`config.mk`:
```
export PLATFORM = ihp-sg13g2
export DESIGN_NAME = bt656_sram_writer
export DESIGN_NICKNAME = d
export VERILOG_FILES = /design/src/rtl/bt656_pkg.sv /design/src/rtl/bt656_trs_decoder.sv /design/src/rtl/bt656_sram_writer.sv
export SDC_FILE = /design/constraint.sdc
export NUM_CORES = 1
export LEC_CHECK = 0
export ABC_AREA = 1
export ABC_CLOCK_PERIOD_IN_PS = 2400
export BUFFER_PORTS_ARGS = -buffer_cell sg13g2_buf_2
export CAP_MARGIN = 0
export CORE_MARGIN = 25
export CORE_UTILIZATION = 60
export DETAILED_ROUTE_END_ITERATION = 8
export PLACE_DENSITY = 0.83
export RECOVER_POWER = 100
export SYNTH_ARGS = -nofsm -noshare
export SYNTH_HDL_FRONTEND = slang
export SYNTH_SLANG_ARGS = --single-unit
export TNS_END_PERCENT = 50
```
`constraint.sdc`:
```
create_clock -name clk -period 2.4 [get_ports clk]
set_input_delay 0.24 -clock clk [delete_from_list [all_inputs] [get_ports clk]]
set_output_delay 0.24 -clock clk [all_outputs]
set_load 0.02 [all_outputs]
```
`src/rtl/bt656_pkg.sv`:
```
// Shared constants for the BT.656 capture path: default geometry, XY bit positions, FSM encoding.
// Optional build macro BT656_PROTECTION_CHECK_EN enables the XY protection-bit check (uses trs_prot).
package bt656_pkg;

    localparam int unsigned ACTIVE_WORDS_DEF = 720;
    localparam int unsigned FIELD_LINES_DEF  = 288;
    localparam logic [19:0] FIELD_BASE_DEF   = 20'h32A00;
    localparam int unsigned LINE_BYTES       = 1440;

    localparam int XY_ONE = 7;
    localparam int XY_F   = 6;
    localparam int XY_V   = 5;
    localparam int XY_H   = 4;

    localparam logic [2:0] ST_IDLE   = 3'd0;
    localparam logic [2:0] ST_ARM    = 3'd1;
    localparam logic [2:0] ST_BLANK  = 3'd2;
    localparam logic [2:0] ST_ACTIVE = 3'd3;
    localparam logic [2:0] ST_HBLANK = 3'd4;

    // Expected XY[3:0] for a given F/V/H
    function automatic logic [3:0] trs_prot(input logic f, input logic v, input logic h);
        return {v ^ h, f ^ h, f ^ v, f ^ v ^ h};
    endfunction

endpackage

```
`src/rtl/bt656_trs_decoder.sv`:
```
// Timing-reference (FF 00 00 XY) parser; flags malformed codes on sync_err.
// With BT656_PROTECTION_CHECK_EN defined, XY[3:0] must match the protection bits.
module bt656_trs_decoder
    import bt656_pkg::*;
(
    input  logic       clk,
    input  logic       rst,
    input  logic [7:0] din,
    output logic       code_valid,
    output logic       f,
    output logic       v,
    output logic       h,
    output logic       sync_err,
    output logic       in_trs
);

    localparam logic [1:0] SEARCH  = 2'd0;
    localparam logic [1:0] GOT_FF  = 2'd1;
    localparam logic [1:0] GOT_00A = 2'd2;
    localparam logic [1:0] GOT_00B = 2'd3;

    logic [1:0] state;
    logic       prot_ok;

    assign f      = din[XY_F];
    assign v      = din[XY_V];
    assign h      = din[XY_H];
    assign in_trs = (state != SEARCH);

`ifdef BT656_PROTECTION_CHECK_EN
    assign prot_ok = (din[3:0] == trs_prot(f, v, h));
`else
    assign prot_ok = 1'b1;
`endif

    always_comb begin
        code_valid = 1'b0;
        sync_err   = 1'b0;
        case (state)
            GOT_FF, GOT_00A: sync_err = (din != 8'h00);
            GOT_00B: begin
                code_valid = din[XY_ONE] && prot_ok;
                sync_err   = !(din[XY_ONE] && prot_ok);
            end
            default: ;
        endcase
    end

    always_ff @(posedge clk or negedge rst) begin
        if (!rst) begin
            state <= SEARCH;
        end else begin
            case (state)
                SEARCH:  state <= (din == 8'hFF) ? GOT_FF : SEARCH;
                GOT_FF:  state <= (din == 8'h00) ? GOT_00A : SEARCH;
                GOT_00A: state <= (din == 8'h00) ? GOT_00B : SEARCH;
                default: state <= SEARCH;
            endcase
        end
    end

endmodule

```
`src/rtl/bt656_sram_writer.sv`:
```
// Captures BT.656 frames into an async SRAM as 16-bit {Y,C} words, one write per Y byte.
// Build macro BT656_PROTECTION_CHECK_EN (in the decoder) rejects codes with bad protection bits.
module bt656_sram_writer
    import bt656_pkg::*;
#(
    parameter int unsigned ACTIVE_WORDS = ACTIVE_WORDS_DEF,
    parameter int unsigned FIELD_LINES  = FIELD_LINES_DEF,
    parameter logic [19:0] FIELD_BASE   = FIELD_BASE_DEF
) (
    input  logic        clk,
    input  logic        rst,
    input  logic [7:0]  qd,
    input  logic        capture_en,
    output logic [19:0] sram_addr,
    output logic [15:0] sram_data,
    output logic        sram_ce_n,
    output logic        sram_oe_n,
    output logic        sram_we_n,
    output logic        capturing,
    output logic        capture_done,
    output logic        sync_err,
    output logic        field
);

    localparam int          LW        = $clog2(FIELD_LINES + 1);
    localparam logic [LW-1:0] LINE_MAX = LW'(FIELD_LINES);
    localparam logic [10:0] BYTE_LAST = 11'(LINE_BYTES - 1);
    localparam logic [10:0] WORDS     = 11'(ACTIVE_WORDS);

    logic [7:0]    qd_r;
    logic          code_valid, cf, cv, ch, dec_err, in_trs;
    logic [2:0]    state;
    logic [LW-1:0] line_cnt;
    logic [10:0]   byte_cnt;
    logic [9:0]    word_idx;
    logic          full, seen_f1;
    logic [7:0]    c_lat;
    logic [19:0]   wr_addr;
    logic          in_frame, data_ok, wr_ok, frame_end;

    always_ff @(posedge clk or negedge rst) begin
        if (!rst) qd_r <= 8'h00;
        else      qd_r <= qd;
    end

    bt656_trs_decoder u_trs (
        .clk        (clk),
        .rst        (rst),
        .din        (qd_r),
        .code_valid (code_valid),
        .f          (cf),
        .v          (cv),
        .h          (ch),
        .sync_err   (dec_err),
        .in_trs     (in_trs)
    );

    assign in_frame  = (state == ST_BLANK) || (state == ST_ACTIVE) || (state == ST_HBLANK);
    assign capturing = in_frame;
    assign sram_ce_n = !in_frame;
    assign sram_oe_n = 1'b1;

    assign word_idx  = byte_cnt[10:1];
    assign wr_addr   = (field ? FIELD_BASE : 20'd0)
                     + 20'(line_cnt) * 20'(ACTIVE_WORDS) + 20'(word_idx);
    assign frame_end = code_valid && !cf && cv && seen_f1;

    // TRS bytes and FF never count as pixels; 'full' stops a rewrite of the last word past byte 1439
    assign data_ok = (state == ST_ACTIVE) && !in_trs && (qd_r != 8'hFF) && !full;
    assign wr_ok   = data_ok && byte_cnt[0] && ({1'b0, word_idx} < WORDS) && (line_cnt < LINE_MAX);

    always_ff @(posedge clk or negedge rst) begin
        if (!rst) begin
            state        <= ST_IDLE;
            line_cnt     <= '0;
            byte_cnt     <= '0;
            full         <= 1'b0;
            seen_f1      <= 1'b0;
            c_lat        <= 8'h00;
            sram_addr    <= 20'd0;
            sram_data    <= 16'd0;
            sram_we_n    <= 1'b1;
            capture_done <= 1'b0;
            sync_err     <= 1'b0;
            field        <= 1'b0;
        end else begin
            sync_err     <= dec_err;
            capture_done <= 1'b0;
            sram_we_n    <= 1'b1;

            if (code_valid) begin
                field <= cf;
                if (cv) line_cnt <= '0;
            end

            if (data_ok) begin
                if (byte_cnt == BYTE_LAST) full <= 1'b1;
                else                       byte_cnt <= byte_cnt + 11'd1;
                if (!byte_cnt[0]) c_lat <= qd_r;
            end

            if (wr_ok) begin
                sram_we_n <= 1'b0;
                sram_addr <= wr_addr;
                sram_data <= {qd_r, c_lat};
            end

            case (state)
                ST_IDLE: if (capture_en) state <= ST_ARM;
                ST_ARM:  if (code_valid && !cf && cv) state <= ST_BLANK;
                ST_BLANK, ST_ACTIVE, ST_HBLANK: begin
                    if (frame_end) begin
                        capture_done <= 1'b1;
                        seen_f1      <= 1'b0;
                        state        <= capture_en ? ST_ARM : ST_IDLE;
                    end else if (state != ST_ACTIVE && code_valid && !ch && !cv) begin
                        state    <= ST_ACTIVE;
                        byte_cnt <= '0;
                        full     <= 1'b0;
                        if (cf) seen_f1 <= 1'b1;
                    end else if (state == ST_ACTIVE && code_valid && ch) begin
                        // Only the EAV closing an active line advances the line
                        state <= ST_HBLANK;
                        if (!cv && line_cnt != LINE_MAX) line_cnt <= line_cnt + LW'(1);
                    end
                end
                default: state <= ST_IDLE;
            endcase
        end
    end

endmodule

```
== After elaboration in Yosys (flattened, before gate mapping) ==
Cells that the tools add are included.

* RAM bits: 0
* Bits of input ports: 11
* ROM bits: 0
* Latch bits: 0
* Memories: 0
* Bits in registers: 83
* Output and inout port bits: 43

* Div/mod/pow operators: 0
* $mul: 1
* Shifts and indexed selects: 0
* $lt $le $gt $ge: 2
* Reductions and logical operators: 36
* Add/subtract/negate cells: 4
* Multiplexer cells: 37
* Equal/unequal tests: 15
* Bitwise operators: 1

{| class="wikitable"
|+ Operators by type and width
! kind !! count
|-
| $mux W9 || 7
|-
| $mux W11 || 5
|-
| $add A18 B19 Y20 || 1
|-
| $add A20 B10 Y20 || 1
|-
| $mux W18 || 1
|-
| $logic_and A1 B1 Y1 || 15
|-
| $mul A9 B6 Y15 const B || 1
|-
| $mux W3 || 5
|-
| $mux W1 || 14
|-
| $add A11 B1 Y11 const B || 1
|-
| $eq A11 B11 Y1 const B || 1
|-
| $lt A10 B10 Y1 const B || 1
|-
| $add A9 B1 Y9 const B || 1
|-
| $lt A9 B9 Y1 const B || 1
|-
| $ne A9 B9 Y1 const B || 1
|-
| $pmux W3 S3 || 1
|-
| $eq A8 B8 Y1 const B || 1
|-
| $logic_not A8 Y1 || 1
|-
| $ne A8 B8 Y1 const B || 1
|-
| $reduce_bool A8 Y1 || 1
|-
| $logic_not A1 Y1 || 7
|-
| $eq A3 B2 Y1 const B || 2
|-
| $pmux W2 S3 || 1
|-
| $reduce_and A3 Y1 || 2
|-
| 17 further kinds || 23
|}

== Longest topological paths before layout ==
Gate-level depths: netlist (run 1).

* Word-level depth: 9
* Mapped depth: 29

== Hierarchy ==
From an unflattened synthesis (run 1), not the netlist that was laid out.

* Cells, all modules: 677
* Area total of the unflattened synthesis: 9494.8 um2

{| class="wikitable"
|+ Modules (own cells, without submodules)
! module !! cells an instance !! area an instance (um2) !! sequential area each (um2) !! times used
|-
| bt656_sram_writer || 646 || 9146.4 || 3968.1 || 1
|-
| bt656_trs_decoder || 31 || 348.4 || 98.0 || 1
|}

== Worst setup path after synthesis (run 1) ==
Ideal clock, no wire load.

* Path type: register to register
* Start: register line_cnt[3]
* End: register sram_addr[18]
* Clock period less this slack: 2.076 ns
* Data required time: 2.282 ns
* Setup slack: 0.324 ns
* Arrival time: 1.959 ns
* Stages on the path, launching flop included: 19
* Path through: dfrbpq_1 -> buf_16 -> xnor2_1 -> xnor2_1 -> xnor2_1 -> xor2_1 -> a21oi_2 -> nor2_2 -> nor2b_2 -> xnor2_1 -> xnor2_1 -> nand3_1 -> nand2_2 -> nand3_1 -> a21oi_2 -> nand3_1 -> nand3_1 -> nand2_1 -> nand2_1

* Word-level cells in the longest chain between the ends: 3

{| class="wikitable"
|+ RTL lines
! item !! RTL line !! text
|-
| start, declared || bt656_sram_writer.sv:33 || <nowiki>logic [LW-1:0] line_cnt;</nowiki>
|-
| start signal, assigned || bt656_sram_writer.sv:124 || <nowiki>if (!cv && line_cnt != LINE_MAX) line_cnt <= line_cnt + LW'(1);</nowiki>
|-
| $mul A9 B6 Y15 || bt656_sram_writer.sv:65 || <nowiki>+ 20'(line_cnt) * 20'(ACTIVE_WORDS) + 20'(word_idx);</nowiki>
|-
| $add A18 B19 Y20 || bt656_sram_writer.sv:65 ||
|-
| $add A20 B10 Y20 || bt656_sram_writer.sv:65 ||
|-
| end signal, assigned || bt656_sram_writer.sv:104 || <nowiki>sram_addr <= wr_addr;</nowiki>
|-
| end, declared || bt656_sram_writer.sv:14 || <nowiki>output logic [19:0] sram_addr,</nowiki>
|}

Several ways; a longest one is shown, not always the timed one.
A chain may end at the register's enable or synchronous reset.

== Worst setup path in the final report (run 1) ==
* Start: register line_cnt[2]
* End: register sram_addr[18]

Same word-level chain as after synthesis.

==> results of run 1 <==
[layer usage]
layer / GRT usage (%) / vias to the layer above / wire [um]
Metal5: 0 / - / 0
Metal4: 0.0615 / 0 / 592
Metal3: 11.5 / 133 / 6870
Metal2: 20.2 / 2049 / 9160
Metal1: - / 2326 / -
[stage by stage]
stage	setup WS [ns]	power, uW	utilization, %
4_1_cts	0.00899	3690	68.0
6_report	0.0763	3640	69.3
3_3_place_gp	0.194	2770	64.0
2_1_floorplan	0.324	2580	-
3_5_place_dp	0.0343	2790	64.0
5_1_grt	-0.138	3790	69.3
[placed cells by master, fill, tap and decap left out]
cell type and count:
a221oi_1 2, and3_1 2, nor2_2 2, nand3_1 32, nor2b_1 7, nor2b_2 2
xnor2_1 39, nor4_1 6, dfrbpq_1 77, buf_8 17, a22oi_1 1, nand2_2 28
o21ai_1 46, nor2_1 60, a21oi_2 4, nand2b_1 12, buf_2 11, xor2_1 12
dfrbpq_2 6, inv_2 2, a21o_1 3, nand2b_2 2, tiehi 1, nor3_2 2
mux2_1 9, a21oi_1 33, inv_1 93, dlygate4sd3_1 8, buf_1 96, nand4_1 2
or2_1 1, buf_4 1, nand2_1 118, nor3_1 21, nand3b_1 3
[cell usage after synthesis]
| library cell | count |
|---|---|
| nand2_1 | 124 |
| dfrbpq_1 | 83 |
| inv_1 | 81 |
| nor2_1 | 61 |
| o21ai_1 | 46 |
| xnor2_1 | 39 |
| a21oi_1 | 35 |
| nand3_1 | 32 |
| nor3_1 | 23 |
| nand2_2 | 22 |
| buf_1 | 13 |
| nand2b_1 | 12 |
| xor2_1 | 12 |
| mux2_1 | 9 |
| nor2b_1 | 8 |
| nor4_1 | 6 |
| buf_8 | 5 |
| a21o_1 | 3 |
| nand3b_1 | 3 |
| a21oi_2 | 2 |
| a221oi_1 | 2 |
| and3_1 | 2 |
| buf_4 | 2 |
| nand2b_2 | 2 |
| nand4_1 | 2 |
| a22oi_1 | 1 |
| buf_16 | 1 |
| buf_2 | 1 |
| inv_2 | 1 |
| nor2_2 | 1 |
| nor2b_2 | 1 |
| or2_1 | 1 |
| tiehi | 1 |
[flip-flops by register name (all words and copies together), names as in the netlist, 2 cells and up]
name and flops:
qd_r 8, line_cnt 9, sram_data 16, u_trs.state 2, c_lat 8, sram_addr 20
byte_cnt 11, state 3
[kinds of logic after synthesis]
family,after synthesis,share of synthesized area (%)
multiplexers,9,1.81
other,1,0.0803
AND/OR/NAND/NOR,300,27.4
AO/OA/AOI/OAI,89,9.32
flip-flops,83,45.0
XOR/XNOR,51,8.19
buffers and inverters,104,8.23
[critical path, delay by kind of cell, from the launching register on]
family / cells / cell delay [ns]
buf+inv: 2 / 0.19
flops: 1 / 0.23
compound gates: 1 / 0.14
xor+xnor: 1 / 0.14
simple gates: 16 / 1.51
[report_power, final]
group	internal, uW	switching, uW
sequential	2190	76.5
clock	519	369
combinational	171	308
total	2880	753
[worst max-delay path by stage]
stage	end	slack (ns)	startpoint
floorplan	sram_addr[18]	0.32	line_cnt[3]
global placement	sram_addr[18]	0.19	line_cnt[3]
detailed placement	sram_addr[18]	0.03	line_cnt[2]
CTS	sram_addr[18]	0.009	line_cnt[2]
global route	sram_addr[18]	-0.14	line_cnt[1]
finish	sram_addr[18]	0.08	line_cnt[2]
[what timing repair did]
| item | CTS | global route |
|---|---|---|
| endpoints found under the hold margin | 8 | 0 |
| resized for setup | 0 | 23 |
| setup buffers | 0 | 26 |
| hold buffers | 8 | 0 |
| endpoints found under the setup margin | 0 | 8 |
[area by class of cell]
cell class                      count  area (um2)  share of cell area [%]
Clock inverter                     13        70.8                   0.692
Clock buffer                       17         392                    3.83
Sequential cell                    83        4080                    39.9
Tie cell                            1        7.26                  0.0710
Inverter                           82         450                    4.40
Multi-Input combinational cell    449        4270                    41.8
Timing Repair Buffer              116         951                    9.30
==> impl_metrics.toml, run 1 <==
[outcome]
outcome = "finished, violations left"
failed_checks = "max-fanout violations"

[cts]
cts_sinks = 83
cts_buffers = 17
cts_tree = "built"
cts_htree_levels = 4
clk_pin_slew_worst_paths_ns = 0.03
clkLatencyLatePin_ns = 0.34
root_buffer = "buf_4"
cts_buffer_depth = 2

[die]
ios = 54
die_w_um = 173
dieHeight_um = 173
core_area_um2 = 14700
dieArea_um2 = 29800
taps = 0
core.rowCount = 32
start_util_pct = 61.3

[sta]
max_clock_freq_mhz = 430
fin_skew_ns = 0.00432
drv_slew = 0
tightest_slew_ns = 0.381
slew_headroom_pct = 84.8
setup_viol = 0
holdWs_ns = 0.164
period_minus_slack_ns = 2.32
rsz0062_at_grt = "true"
drv_fanout = 1
hold_viol_final = 0
fin_tns_setup_ns = 0
finalCritPeriodShare_pct = 96.8

[power]
peakVddDrop_mv = 6.03
power.leakage_uw = 0.331
power.density_nw_per_um2 = 356

[critical_path]
cpPeakStageDelay_ns = 0.23
crit_path_top_delay_cell = "dfrbpq_2"
r2r_start = "line_cnt[2]"
rrSetupSlack_ns = 0.08
arrival_ns = 2.54
critPathKind = "register to register"
cp.required_ns = 2.61
crit_top_cell = "nand3_1"
worstReg2RegEnd = "sram_addr[18]"
rr_worst_depth = 20
crit_fanout = 7
critPathLaunchType = "register"
path_cells = "buf_8 > xnor2_1 > nand2_1 > nand3_1 > nand3_1 > nand3_1 > nand3_1 > inv_1 > nand3_1 > nand2_2 > nand2_2 > nand3_1 > nand3_1 > nand2_2 > nand3_1 > a21oi_2 > nand3_1 > nand3_1 > nand2_1 > nand2_1"
end_kind = "register"

[yosys]
synth_top_area_share_pct = 45.0
yosys.area.top_type = "dfrbpq_1"
synth-seq-cells = 83
yosysSeqAreaShare_pct = 45.0
syn_inst = 637
netlist_area_um2 = 9040
ys_types = 33
synth_nets = 648
ys_top_cells_by_area = "dfrbpq_1, nand2_1, xnor2_1, nor2_1, inv_1"
syn_avg_cell_area_um2 = 14.2
yosysWarningCount = 1

[drt]
dr.pass1.iters = 4
finalWirelength_um = 16600
drt_drc_violations_left = 0
vias = 4508
drt_iter0_drc = 284
antenna_left = 0
avgViaCountPerCell = 5.92
routedWlPerCell_um = 21.8

[final_layout]
stdcell_count = 761
stdcell_area_um2 = 10200
fillers = 746
num_antenna_cells = 0
final_nets = 761
drive_above_1_share_pct = 10.1
syn2layout_area_growth_pct = 13.1

[place]
dp_hpwl_um = 12900
placed_area_um2 = 9430
placed_cells = 697
gp_congestion = 0.483
port_buffers = 52

[hold_path]
hold_path.class = "primary input to asynchronous set/reset pin"

[grt]
grt_pass1_wl_um = 26400
grt_pass1_vias = 4357
grt_max_degree = 17
grt_overflow = 0
track_usage_pct = 7.70
antenna_found_initial = 0

[job]
max_cap_violations = 0
Note: power is estimated with default switching activity, not from simulation.
==> run 2: changes to the inputs <==
- CORE_UTILIZATION: 60 -> 35
- PLACE_DENSITY: 0.83 -> default
==> impl_metrics.toml, run 2 (synthesis results as in run 1) <==
[outcome]
outcome = "finished, violations left"
failed_checks = "max-fanout violations"

[cts]
cts_buffers = 17
cts_htree_levels = 4
root_buffer = "buf_8"
cts_buffer_depth = 2
clkLatencyLatePin_ns = 0.30
cts_sinks = 83
cts_tree = "built"
clk_pin_slew_worst_paths_ns = 0.03

[final_layout]
largest_reg_flops = 20
top_regs = "sram_addr (20), sram_data (16), byte_cnt (11)"
largest-register = "sram_addr"
num_antenna_cells = 0
final_nets = 744
drive_above_1_share_pct = 8.47
layout_common_cells = "nand2_1, inv_1, buf_1"
final_common_cell = "nand2_1"
stdcell_area_um2 = 10400
stdcell_count = 744
syn2layout_area_growth_pct = 14.7
fillers = 1655

[place]
placed_area_um2 = 9480
dp_hpwl_um = 12400
placed_cells = 703
pre_cts_slack_ns = 0.0590
gp_congestion = 0.505
port_buffers = 52

[sta]
setup_viol = 0
rsz0062_at_grt = "true"
tightest_slew_ns = 0.262
fin_tns_setup_ns = 0
finalWorstSetupSlack_ns = 0.136
max_clock_freq_mhz = 442
hold_viol_final = 0
fin_skew_ns = 0.00878
drv_fanout = 1
drv_slew = 0
slew_headroom_pct = 89.6
finalCritPeriodShare_pct = 94.3
period_minus_slack_ns = 2.26

[critical_path]
end_kind = "register"
crit_fanout = 7
critPathKind = "register to register"
critPathLaunchType = "register"
cp.required_ns = 2.58
arrival_ns = 2.44

[drt]
drt_drc_violations_left = 0
vias = 4133
routed-wl-metal4_um = 102
antenna_left = 0
avgViaCountPerCell = 5.56
drt-metal2-wl_um = 8290
routedWlPerCell_um = 20.4
dr.pass1.iters = 4
finalWirelength_um = 15200
dr_wl_metal3_um = 6820
drt_iter0_drc = 163

[power]
power.density_nw_per_um2 = 404
peakVddDrop_mv = 28.4
power.leakage_uw = 0.976

[die]
core_area_um2 = 25400
dieHeight_um = 211
die_w_um = 211
ios = 54
core.rowCount = 42
taps = 0
start_util_pct = 35.6
dieArea_um2 = 44400

[grt]
antenna_found_initial = 0
grt_pass1_wl_um = 24100
grt_pass1_vias = 4136
grt_max_degree = 17
grt_overflow = 0
track_usage_pct = 4.66

[job]
max_cap_violations = 0

[hold_path]
hold_path.class = "primary input to register"
==> run 2: cell count changes in the layout (fill, tap and decap cells not counted), moves of 2 or more <==
cell,previous run,this run
buf_1,96,85
buf_16,0,16
buf_2,11,9
buf_8,17,1
dlygate4sd3_1,8,5
nand2_1,118,123
nand2_2,28,23
nor3_1,21,23
nor3_2,2,0
==> run 2: per-stage QoR <==
step                      util (%)  hold WS, ns  power, uW
after detailed placement      37.4        0.274       2780
after CTS                     40.6     0.000359       4250
after global placement        37.4        0.265       2780
final                         40.8       0.0310       4190
after floorplan                  -        0.268       2580
after global routing          40.8       0.0108       4340
==> run 2: final timing paths <==
kind                            slack, ns       endpoint  cells after the start     startpoint
worst max-delay path                 0.14  sram_addr[18]                     17    line_cnt[3]
worst min register to register       0.27  sram_addr[19]                      1  sram_addr[19]
worst min-delay path                 0.03        qd_r[4]                      1          qd[4]
min in group asynchronous            0.20        qd_r[7]                      1            rst
max in group asynchronous            1.46  sram_addr[13]                      4            rst
worst max register to register       0.14  sram_addr[18]                     17    line_cnt[3]
==> run 2: worst max-delay path, cell delays in order (launching register included) <==
cell and delay (ns):
dfrbpq_2 0.23, xnor2_1 0.19, xnor2_1 0.17, xnor2_1 0.18
xor2_1 0.20, a21oi_2 0.10, nor2_2 0.08, nor2b_2 0.05
xnor2_1 0.11, xnor2_1 0.12, nand3_1 0.13, nand2_2 0.07
nand3_1 0.11, a21oi_2 0.14, nand3_1 0.13, nand3_1 0.06
nand2_1 0.05, nand2_1 0.04
==> run 2: what timing repair did <==
action / in CTS / in global routing
hold endpoints to repair: 0 / 5
setup buffers: 0 / 6
hold buffers: 0 / 5
endpoints found under the setup margin: 0 / 7
gates resized for setup: 0 / 9
==> run 2: final cells by class <==
| class | count | area, um2 | area share, % |
|---|---|---|---|
| Multi-Input combinational cell | 449 | 4230 | 40.8 |
| Sequential cell | 83 | 4080 | 39.3 |
| Timing Repair Buffer | 99 | 780 | 7.53 |
| Clock buffer | 17 | 749 | 7.23 |
| Inverter | 82 | 448 | 4.32 |
| Clock inverter | 13 | 70.8 | 0.683 |
| Tie cell | 1 | 7.26 | 0.0700 |
==> run 2: routing by layer <==
layer | track usage (%) | up-vias | share of wire [%]
Metal1 | - | 2298 | -
Metal2 | 11.1 | 1806 | 55
Metal3 | 7.86 | 29 | 45
Metal4 | 0 | 0 | 0.67
Metal5 | 0 | - | 0
==> run 2: report_power, final <==
group	total, uW	switching [uW]	internal, uW
combinational	463	294	169
sequential	2270	69.3	2200
clock	1460	448	1010
==> run 3: changes to the inputs <==
- SYNTH_HIERARCHICAL: default -> 1
==> impl_metrics.toml, run 3 <==
[outcome]
outcome = "finished, violations left"
failed_checks = "max-fanout violations"

[sta]
fin_skew_ns = 0.00867
max_clock_freq_mhz = 445
period_minus_slack_ns = 2.25
hold_viol_final = 0
holdWs_ns = 0.0379
setup_viol = 0
rsz0062_at_grt = "true"
finalCritPeriodShare_pct = 93.6
finalWorstSetupSlack_ns = 0.154
drv_fanout = 1
tightest_slew_ns = 0.332
drv_slew = 0
slew_headroom_pct = 86.8
fin_tns_setup_ns = 0

[cts]
cts_sinks = 83
cts_buffer_depth = 2
holdBufCountCts = 0
cts_buffers = 17
root_buffer = "buf_8"
clk_pin_slew_worst_paths_ns = 0.03
cts_htree_levels = 4
cts_tree = "built"
clkLatencyLatePin_ns = 0.29

[yosys]
ys_top_cells_by_count = "nand2_1, dfrbpq_1, inv_1, nor2_1, nand3_1"
ys_top_cells_by_area = "dfrbpq_1, nand2_1, xnor2_1, nand3_1, inv_1"
ys_types = 33
netlist_area_um2 = 9490
synth_nets = 688
yosysMostFrequentCell = "nand2_1"
syn_avg_cell_area_um2 = 14.0
yosys.area.top_type = "dfrbpq_1"
synth-seq-cells = 83
syn_inst = 677
synth_top_area_share_pct = 42.8
synthFlopType = "dfrbpq_1"
yosysWarningCount = 4
yosysSeqAreaShare_pct = 42.8

[drt]
drt_iter0_drc = 204
vias = 4362
dr.pass1.iters = 4
finalWirelength_um = 16200
drt_drc_violations_left = 0
routedWlPerCell_um = 20.8
antenna_left = 0
avgViaCountPerCell = 5.60

[power]
power.density_nw_per_um2 = 491
combPwrFrac_pct = 22.4
peakVddDrop_mv = 4.88
p_int_uw = 3930
swShare_pct = 24.9
p_total_uw = 5240
clkPwrFrac_pct = 27.9
power.net_switching_uw = 1300
power.leakage_uw = 1.05
seqPwrFrac_pct = 49.7

[die]
core_area_um2 = 26700
dieHeight_um = 215
core.rowCount = 43
taps = 0
dieArea_um2 = 46100
start_util_pct = 35.6
die_w_um = 215
ios = 54

[critical_path]
path_delay_family = "simple AND/OR/NAND/NOR gates"
crit_fanout = 6
arrival_ns = 2.43
cpPeakStageDelay_ns = 0.23
cp.required_ns = 2.58
critPathKind = "register to register"
cp_num_buf_inv = 1
crit_path_top_delay_cell = "dfrbpq_2"
crit_top_cell = "nand2_2"
critPathLaunchType = "register"
end_kind = "register"
path_cells = "inv_2 > nand2_1 > nand2_2 > xnor2_1 > xnor2_1 > xnor2_1 > nand2b_1 > nand3_1 > nand2_2 > nor2_1 > nand2_1 > nand2_2 > nand2_2 > nand2_2 > nand2_1 > nand2_1 > xnor2_1 > nor2_1 > nor3_1 > nand3_1 > nand2_2 > nand2_2"

[final_layout]
drive_above_1_share_pct = 11.8
final_common_cell = "nand2_1"
layout_common_cells = "nand2_1, inv_1, buf_1"
syn2layout_area_growth_pct = 12.3
largest_reg_flops = 20
num_antenna_cells = 0
top_regs = "sram_addr (20), sram_data (16), byte_cnt (11)"
final_nets = 779
largest-register = "sram_addr"

[place]
pre_cts_slack_ns = 0.0423
gp_congestion = 0.517
port_buffers = 52
dp_hpwl_um = 13100

[job]
max_cap_violations = 0

[hold_path]
hold_path.class = "primary input to register"

[grt]
track_usage_pct = 4.68
grtUsagemetal2_pct = 11.7
globalRoute.busiestLayer = "Metal2"
grt_pass1_vias = 4318
gr-usage-metal4_pct = 0
grt_overflow = 0
metal3_usage_pct = 7.47
grt_max_degree = 17
antenna_found_initial = 0
grt_pass1_wl_um = 25600
==> run 3: routing by layer <==
layer	vias to the layer above	routed length [um]	share of wire, %
Metal1	2411	-	-
Metal2	1890	8800	54
Metal3	61	7080	44
Metal4	0	357	2.2
Metal5	-	0	0
==> run 3: metrics by stage <==
step	std cells	area [um2]	util [%]
global placement	737	9820	36.8
CTS	767	10600	39.9
floorplan	677	9490	-
detailed placement	737	9820	36.8
finish	779	10700	40.0
global route	779	10700	40.0
==> run 3: power by group through the flow <==
stage / Sequential (uW) / Clock, uW / Combinational, uW
floorplan: 2710 / 0 / 751
global route: 2630 / 1540 / 1320
finish: 2600 / 1460 / 1170
detailed placement: 2620 / 0 / 1240
CTS: 2610 / 1490 / 1250
global placement: 2620 / 0 / 1220
==> run 3: worst paths after layout <==
kind	from	end	slack (ns)	cells past startpoint
max	line_cnt[6]	sram_addr[18]	0.15	22
min	qd[4]	qd_r[4]	0.04	1
max reg2reg	line_cnt[6]	sram_addr[18]	0.15	22
min reg2reg	sram_addr[19]	sram_addr[19]	0.27	1
max in group asynchronous	rst	line_cnt[8]	1.34	4
min in group asynchronous	rst	sram_data[11]	0.25	1
==> run 3: logic make-up (layout without fill, tap and decap cells) <==
| family | Yosys count | count (layout) | share of synthesized area (%) |
|---|---|---|---|
| compound gates | 91 | 91 | 9.15 |
| xor+xnor | 46 | 46 | 7.03 |
| buf+inv | 111 | 213 | 9.13 |
| flops | 83 | 83 | 42.8 |
| mux | 10 | 10 | 1.91 |
| other cells | 1 | 1 | 0.0764 |
| simple gates | 335 | 335 | 29.9 |
==> run 3: what timing repair did <==
item / CTS / global route
setup buffers: 0 / 12
resized for setup: 0 / 10
endpoints found under the setup margin: 0 / 5
==> run 3: layout make-up <==
type / instances / area [um2]
fillers: 1692 / 16000
multi-input cells: 482 / 4560
flip-flops and latches: 83 / 4080
clock buffers: 17 / 749
repair buffers: 97 / 722
inverters: 86 / 479
clock inverters: 13 / 70.8
tie cells: 1 / 7.26
==> run 3: worst reg2reg max path, delay by kind of cell (launching register included) <==
kind	cells	stage delay [ns]
xor gates and xnor gates	4	0.57
and+or+nand+nor	17	1.28
DFF	1	0.23
buffers and inverters	1	0.06
